`src/rtl/lc3b_types.sv`:
```
// -----------------------------------------------------------------------------
// lc3b_types
//   Shared LC-3b datapath types. Holds the base word type and the types used by
//   the write-combining buffer: 128-bit line, 8-bit word-valid mask, 12-bit
//   line tag, 3-bit word selector and the buffer state enum.
//   wcb_onehot() turns a word selector into its single-bit mask.
// -----------------------------------------------------------------------------
package lc3b_types;

    typedef logic [15:0]  lc3b_word;
    typedef logic [127:0] lc3b_line;
    typedef logic [7:0]   lc3b_wmask;
    typedef logic [11:0]  lc3b_line_tag;
    typedef logic [2:0]   lc3b_word_sel;

    typedef enum logic [1:0] {
        EMPTY   = 2'd0,
        COLLECT = 2'd1,
        DRAIN   = 2'd2
    } wcb_state_t;

    localparam int LC3B_WORDS_PER_LINE = 8;

    function automatic lc3b_wmask wcb_onehot(input lc3b_word_sel sel);
        return lc3b_wmask'(8'h01 << sel);
    endfunction

endpackage

```
`src/rtl/write_combine_buffer_word_inserter.sv`:
```
// -----------------------------------------------------------------------------
// word_inserter
//   Replaces one 16-bit word of a 128-bit line, leaving the other seven words
//   untouched. Purely combinational.
//   Ports:
//     sel      in   3    word index within the line (word i = bits [16i+15:16i])
//     data     in   128  original line
//     new_word in   16   word to insert
//     out      out  128  line with word 'sel' replaced by new_word
// -----------------------------------------------------------------------------
module word_inserter
    import lc3b_types::*;
(
    input  lc3b_word_sel sel,
    input  lc3b_line     data,
    input  lc3b_word     new_word,
    output lc3b_line     out
);

    always_comb begin
        out = data;
        out[{sel, 4'b0000} +: 16] = new_word;
    end

endmodule

```
`src/rtl/write_combine_buffer.sv`:
```
// -----------------------------------------------------------------------------
// write_combine_buffer
//   Single-line write-combining buffer between the CPU data port and the
//   memory/cache write port. 16-bit stores to the same 128-bit line are merged
//   into a line register with a per-word valid mask. The line is written out as
//   one masked 128-bit write when a store to another line arrives, the line
//   fills, the buffer sits idle for TIMEOUT cycles, a load needs the line, or a
//   flush is requested.
//
//   Optional build macro:
//     WCB_READ_FORWARD_EN  loads that hit a valid buffered word are answered
//                          from the buffer (cpu_rhit/cpu_rdata) without a
//                          drain. Undefined: cpu_rhit/cpu_rdata stay 0 and any
//                          load to the buffered line stalls and forces a drain.
//
//   Parameter:
//     TIMEOUT      idle COLLECT cycles before an automatic drain (>= 2)
//
//   Ports:
//     clk          in   1    clock, rising edge
//     reset        in   1    asynchronous, active-high
//     cpu_write    in   1    store request, held until cpu_resp
//     cpu_address  in   16   byte address; tag = [15:4], word = [3:1]
//     cpu_wdata    in   16   store data
//     cpu_resp     out  1    one-cycle store acknowledge
//     cpu_read     in   1    load probe (address on cpu_address)
//     cpu_rhit     out  1    load answered from the buffer
//     cpu_rdata    out  16   forwarded word
//     cpu_rstall   out  1    load must wait while the buffer drains
//     flush        in   1    drain request, held until flush_done
//     flush_done   out  1    one-cycle flush acknowledge
//     mem_write    out  1    line write request
//     mem_address  out  16   {tag, 4'b0}
//     mem_wdata    out  128  merged line
//     mem_wmask    out  8    word-valid mask, bit i = word i
//     mem_resp     in   1    memory write complete
// -----------------------------------------------------------------------------
module write_combine_buffer
    import lc3b_types::*;
#(
    parameter int TIMEOUT = 32
)
(
    input  logic          clk,
    input  logic          reset,
    input  logic          cpu_write,
    input  logic [15:0]   cpu_address,
    input  logic [15:0]   cpu_wdata,
    output logic          cpu_resp,
    input  logic          cpu_read,
    output logic          cpu_rhit,
    output logic [15:0]   cpu_rdata,
    output logic          cpu_rstall,
    input  logic          flush,
    output logic          flush_done,
    output logic          mem_write,
    output logic [15:0]   mem_address,
    output logic [127:0]  mem_wdata,
    output logic [7:0]    mem_wmask,
    input  logic          mem_resp
);

    localparam int               CNT_W   = (TIMEOUT > 1) ? $clog2(TIMEOUT) : 1;
    localparam logic [CNT_W-1:0] CNT_MAX = CNT_W'(TIMEOUT - 1);

    wcb_state_t       state_q, state_d;
    lc3b_line_tag     tag_q, tag_d;
    lc3b_wmask        mask_q, mask_d;
    lc3b_line         line_q, line_d;
    logic [CNT_W-1:0] cnt_q, cnt_d;
    logic             resp_q, resp_d;
    logic             flush_lat_q, flush_lat_d;
    logic             flush_done_q, flush_done_d;

    lc3b_line_tag     req_tag;
    lc3b_word_sel     req_sel;
    logic             tag_hit;
    logic             fwd_hit;
    logic             store_req;
    logic             accept;
    logic             conflict;
    logic             flush_req;
    logic             timeout_hit;
    lc3b_line         merged_line;
    lc3b_wmask        merged_mask;

    assign req_tag = cpu_address[15:4];
    assign req_sel = cpu_address[3:1];

    // A buffered line exists only outside EMPTY; the tag register is stale there.
    assign tag_hit = (state_q != EMPTY) && (req_tag == tag_q);

`ifdef WCB_READ_FORWARD_EN
    assign fwd_hit   = tag_hit && mask_q[req_sel];
    assign cpu_rhit  = cpu_read && fwd_hit;
    assign cpu_rdata = cpu_rhit ? line_q[{req_sel, 4'b0000} +: 16] : 16'h0000;
`else
    assign fwd_hit   = 1'b0;
    assign cpu_rhit  = 1'b0;
    assign cpu_rdata = 16'h0000;
`endif

    assign cpu_rstall = cpu_read && tag_hit && !fwd_hit;

    // The store is still held high during its resp cycle; ignore it there so
    // it is neither merged twice nor mistaken for a conflicting store.
    assign store_req = cpu_write && !resp_q;
    assign accept    = store_req &&
                       ((state_q == EMPTY) ||
                        ((state_q == COLLECT) && (req_tag == tag_q)));
    assign conflict  = store_req && (state_q == COLLECT) && (req_tag != tag_q);

    // flush stays high through its acknowledge cycle and while the drain it
    // caused is in flight; only a fresh request is acted upon.
    assign flush_req = flush && !flush_done_q && !flush_lat_q;

    // A store in the expiry cycle wins: it clears the counter instead.
    assign timeout_hit = (cnt_q == CNT_MAX) && !accept;

    word_inserter u_word_inserter (
        .sel      (req_sel),
        .data     (line_q),
        .new_word (cpu_wdata),
        .out      (merged_line)
    );

    // The first store of a line starts a fresh mask.
    assign merged_mask = ((state_q == EMPTY) ? 8'h00 : mask_q) | wcb_onehot(req_sel);

    always_comb begin
        state_d      = state_q;
        tag_d        = tag_q;
        mask_d       = mask_q;
        line_d       = line_q;
        cnt_d        = cnt_q;
        resp_d       = accept;
        flush_lat_d  = flush_lat_q;
        flush_done_d = 1'b0;

        if (accept) begin
            line_d = merged_line;
            mask_d = merged_mask;
            cnt_d  = '0;
        end

        unique case (state_q)
            EMPTY: begin
                cnt_d = '0;
                if (accept) begin
                    tag_d = req_tag;
                    // Store merges first; a simultaneous flush then drains it.
                    if (flush_req) begin
                        flush_lat_d = 1'b1;
                        state_d     = DRAIN;
                    end else begin
                        state_d = COLLECT;
                    end
                end else if (flush_req) begin
                    flush_done_d = 1'b1;
                end
            end

            COLLECT: begin
                if (!accept && (cnt_q != CNT_MAX)) begin
                    cnt_d = cnt_q + 1'b1;
                end
                if (flush_req) begin
                    flush_lat_d = 1'b1;
                end
                if (flush_req || conflict || timeout_hit || cpu_rstall ||
                    (mask_d == 8'hFF)) begin
                    state_d = DRAIN;
                end
            end

            DRAIN: begin
                cnt_d = '0;
                if (flush_req) begin
                    flush_lat_d = 1'b1;
                end
                if (mem_resp) begin
                    state_d      = EMPTY;
                    mask_d       = 8'h00;
                    flush_done_d = flush_lat_q || flush_req;
                    flush_lat_d  = 1'b0;
                end
            end

            default: begin
                state_d = EMPTY;
                mask_d  = 8'h00;
            end
        endcase
    end

    always_ff @(posedge clk or posedge reset) begin
        if (reset) begin
            state_q      <= EMPTY;
            tag_q        <= '0;
            mask_q       <= '0;
            line_q       <= '0;
            cnt_q        <= '0;
            resp_q       <= 1'b0;
            flush_lat_q  <= 1'b0;
            flush_done_q <= 1'b0;
        end else begin
            state_q      <= state_d;
            tag_q        <= tag_d;
            mask_q       <= mask_d;
            line_q       <= line_d;
            cnt_q        <= cnt_d;
            resp_q       <= resp_d;
            flush_lat_q  <= flush_lat_d;
            flush_done_q <= flush_done_d;
        end
    end

    assign cpu_resp    = resp_q;
    assign flush_done  = flush_done_q;
    assign mem_write   = (state_q == DRAIN);
    assign mem_address = {tag_q, 4'b0000};
    assign mem_wdata   = line_q;
    assign mem_wmask   = mask_q;

endmodule

```
`config.mk`:
```
export PLATFORM = asap7
export DESIGN_NAME = write_combine_buffer
export DESIGN_NICKNAME = d
export VERILOG_FILES = /design/src/rtl/lc3b_types.sv /design/src/rtl/write_combine_buffer_word_inserter.sv /design/src/rtl/write_combine_buffer.sv
export SDC_FILE = /design/constraint.sdc
export NUM_CORES = 1
export LEC_CHECK = 0
export BUFFER_PORTS_ARGS = -buffer_cell BUFx2_ASAP7_75t_R
export CAP_MARGIN = 30
export CORE_MARGIN = 1
export CORE_UTILIZATION = 45
export CORNER = TC
export CTS_BUF_LIST = BUFx4_ASAP7_75t_R
export CTS_CLUSTER_DIAMETER = 20
export CTS_CLUSTER_SIZE = 30
export DETAILED_ROUTE_END_ITERATION = 12
export PLACE_DENSITY = 0.76
export RECOVER_POWER = 100
export SLEW_MARGIN = 20
export SYNTH_ARGS = -nofsm -noshare
export SYNTH_HDL_FRONTEND = slang
export SYNTH_SLANG_ARGS = --single-unit
export TNS_END_PERCENT = 100
```
`constraint.sdc`:
```
# times in ps, capacitances in fF
create_clock -name clk -period 550 [get_ports clk]
set_clock_uncertainty 10 [all_clocks]
set_input_delay 55 -clock clk [delete_from_list [all_inputs] [get_ports clk]]
set_output_delay 55 -clock clk [all_outputs]
set_load 5 [all_outputs]
```
==> metrics.txt <==
Final GP Congestion=0.549; max-slew violation count=79; area leader, netlist=DFFASRHQNx1; YS warnings=1; DRT M2 WL=797 um; slowest CP cell=INVx1; r2r setup slk=73 ps; synthesized flop and latch total=158; Clock Power Share=10.8%; FF+latch area=59.9 um2; Setup Viol. Count Final=0; Fmax=2.09 GHz; Fin. Hold Viols=0; CP startpoint kind=primary input; DRT iter0 DRCs=195; Syn Inst Count=762; worst r2r src=tag_q[0]; outcome=finished with violations; root buf cell=BUFx4; CTS tree=built; internal power=1010 uW; final worst slack=70.7 ps; CP Cell Sequence=BUFx2 -> INVx1 -> BUFx3; DP Worst Slack=102 ps; Crit Path Max Fanout=81; clock sinks=158; FILL cells=1262; grt total ovfl=0; starting density of the core=45.5%; Setup Buffers After CTS=0; max-cap viol count=1; WL final=2.28 mm; Post-Place Cells=1196; crit path capture type=async pin; CP Launch Point=reset; vias per inst=6.10; combinational power share=51.0%; Synth cell types=33; Die W=17.5 um; dpl hpwl=1.66 mm; Core ar.=239 um2; M4 WL post-DR=267 um; Max H-tree Level=4; Boundary Pins=211; Max-slew headroom=-112%; Tmin final=479 ps; CP endpoint=mem_wdata[38]; Mapped Area=109 um2; leakage power total=0.0820 uW; Post-synth ARST share=100%; Finished Layout Cells=1251; Max VDD drop=4.77 mV; Synth area leaders=DFFASRHQNx1, AO21x1, NOR2x1, INVx1, OA21x2; Global Route Usage Sum=8.94%; Longest Clk Path Bufs=2; antenna cells=0; Num CTS Buffers=17; dominant synthesized flop cell=DFFASRHQNx1; NetSw=789 uW; First-pass DRT Iterations=2; syn_area_per_cell=0.143 um2; critical path type=primary input to async pin; Area Overhead vs Synth=23.7%; clk slew on worst S/H paths=25 ps; share of cells above drive strength 1=29.6%; post-synth top area share=55.1%; post_cts resized=0; WL/cell=1.82 um; RSZ-0062 raised after global routing=no; pwr dens=13400 mW/mm2; die height=17.5 um; sequential power share=38.2%; largest net degree at the start of global routing=82; synth cell count leaders=INVx1, DFFASRHQNx1, AO21x1; crit share post-route=87.1%; sequential fraction of the synthesis area=55.1%; Worst Reg-to-Reg Cells=8; routed wl M3=1.11 mm; die area=308 um2; Post-route DRC=0; most frequent cell after synthesis=INVx1; CP Data Arrival Time=571 ps; number of global-route vias before repair=6960; slowest stage delay, CP=270 ps; Final ANT Viol Nets=0; first-pass GRT wire length=3.51 mm; Required @ worst endpoint=642 ps; Sw Ratio=43.7%; WHS=7.20 ps; Hold Path Class=primary input to flop; Buffers on Ports=188; hold depth=3; nets=1164; worst slew pin tran=679 ps; Via Count=7625; Std-Cell Rows=57; violated checks=capacitance limit, slew limit; multi-input logic area=36.3 um2; r2r endpoint=mem_wdata[105]; clock latency on the worst-skew pair=76 ps; Setup TNS=0 ps
-- repair_timing --
item                                   4_1_cts  5_1_grt
endpoints found under the hold margin       91        9
hold buffers                                16        9
setup endpoints to repair                    0        0
-- flip-flops by register name, indices dropped and copies added, names as in the netlist --
| signal | cells |
|---|---|
| cnt_q | 5 |
| cpu_resp | 1 |
| flush_done | 1 |
| flush_lat_q | 1 |
| mem_wdata | 128 |
| mem_wmask | 8 |
| state_q | 2 |
| tag_q | 12 |
-- through the flow --
step                area [um2]  util [%]  power [uW]
global route               134      56.3        1860
detailed placement         130      54.3        1620
global placement           130      54.3        1610
floorplan                  116         -        1380
finish                     134      56.3        1800
CTS                        134      56.2        1810
-- worst min-delay path by stage --
stage                          from             to  slack (ps)
floorplan             mem_wdata[80]  mem_wdata[80]          46
global placement      mem_wdata[80]  mem_wdata[80]          48
detailed placement    mem_wdata[80]  mem_wdata[80]          49
CTS                           flush    flush_lat_q           2
global route         cpu_address[6]       tag_q[2]         0.5
finish              cpu_address[14]      tag_q[10]           7
-- layer usage --
layer  vias to the layer above  track usage (%)  part of all wire, %
M1                        2831                -                    -
M2                        4122             20.0                   35
M3                         536             17.6                   49
M4                         136             3.40                   12
M5                           0             3.07                  4.7
M6                           0                0                    0
M7                           -                0                    0
-- layout make-up --
type | instances | area share (%)
tie cells | 179 | 5.83
clock inverters | 13 | 1.16
well taps | 114 | 2.47
flip-flops and latches | 158 | 44.6
multi-input cells | 381 | 27.0
clock buffers | 17 | 1.29
repair buffers | 226 | 12.3
inverters | 163 | 5.31
-- critical path, delay by kind of cell --
family   cells  cell delay, ps
buf+inv      3             432
-- layout by cell type (no fill, tap or decap), types with 2 or more instances in the layout --
master,n
AND2x2,24
AND3x1,6
AND4x1,4
AO21x1,119
AOI211x1,4
AOI21x1,2
BUFx2,223
BUFx3,2
BUFx4,17
CKINVDCx5p33,2
DFFASRHQNx1,158
INVx1,163
INVx2,4
INVx3,2
INVx5,3
INVx6,2
NAND2x1,25
NAND3x1,2
NOR2x1,105
OA211x2,4
OA21x2,36
OAI22x1,3
OR2x2,15
OR3x1,8
OR4x1,5
TIEHIx1,158
TIELOx1,21
XNOR2x1,12
-- power by group through the flow --
stage | Clock (uW) | Combinational [uW] | Sequential [uW]
finish | 195 | 919 | 689
CTS | 198 | 926 | 688
global route | 208 | 957 | 700
detailed placement | 0 | 923 | 697
global placement | 0 | 914 | 698
floorplan | 0 | 703 | 682
-- cell families after synthesis --
kind of cell | Yosys count | share of synthesized area (%)
buf+inv | 221 | 11.3
compound gates | 172 | 15.2
simple gates | 197 | 16.3
xor+xnor | 12 | 1.93
other cells | 2 | 0.0805
flops | 158 | 55.1
Power figures use the tool's default switching activity.
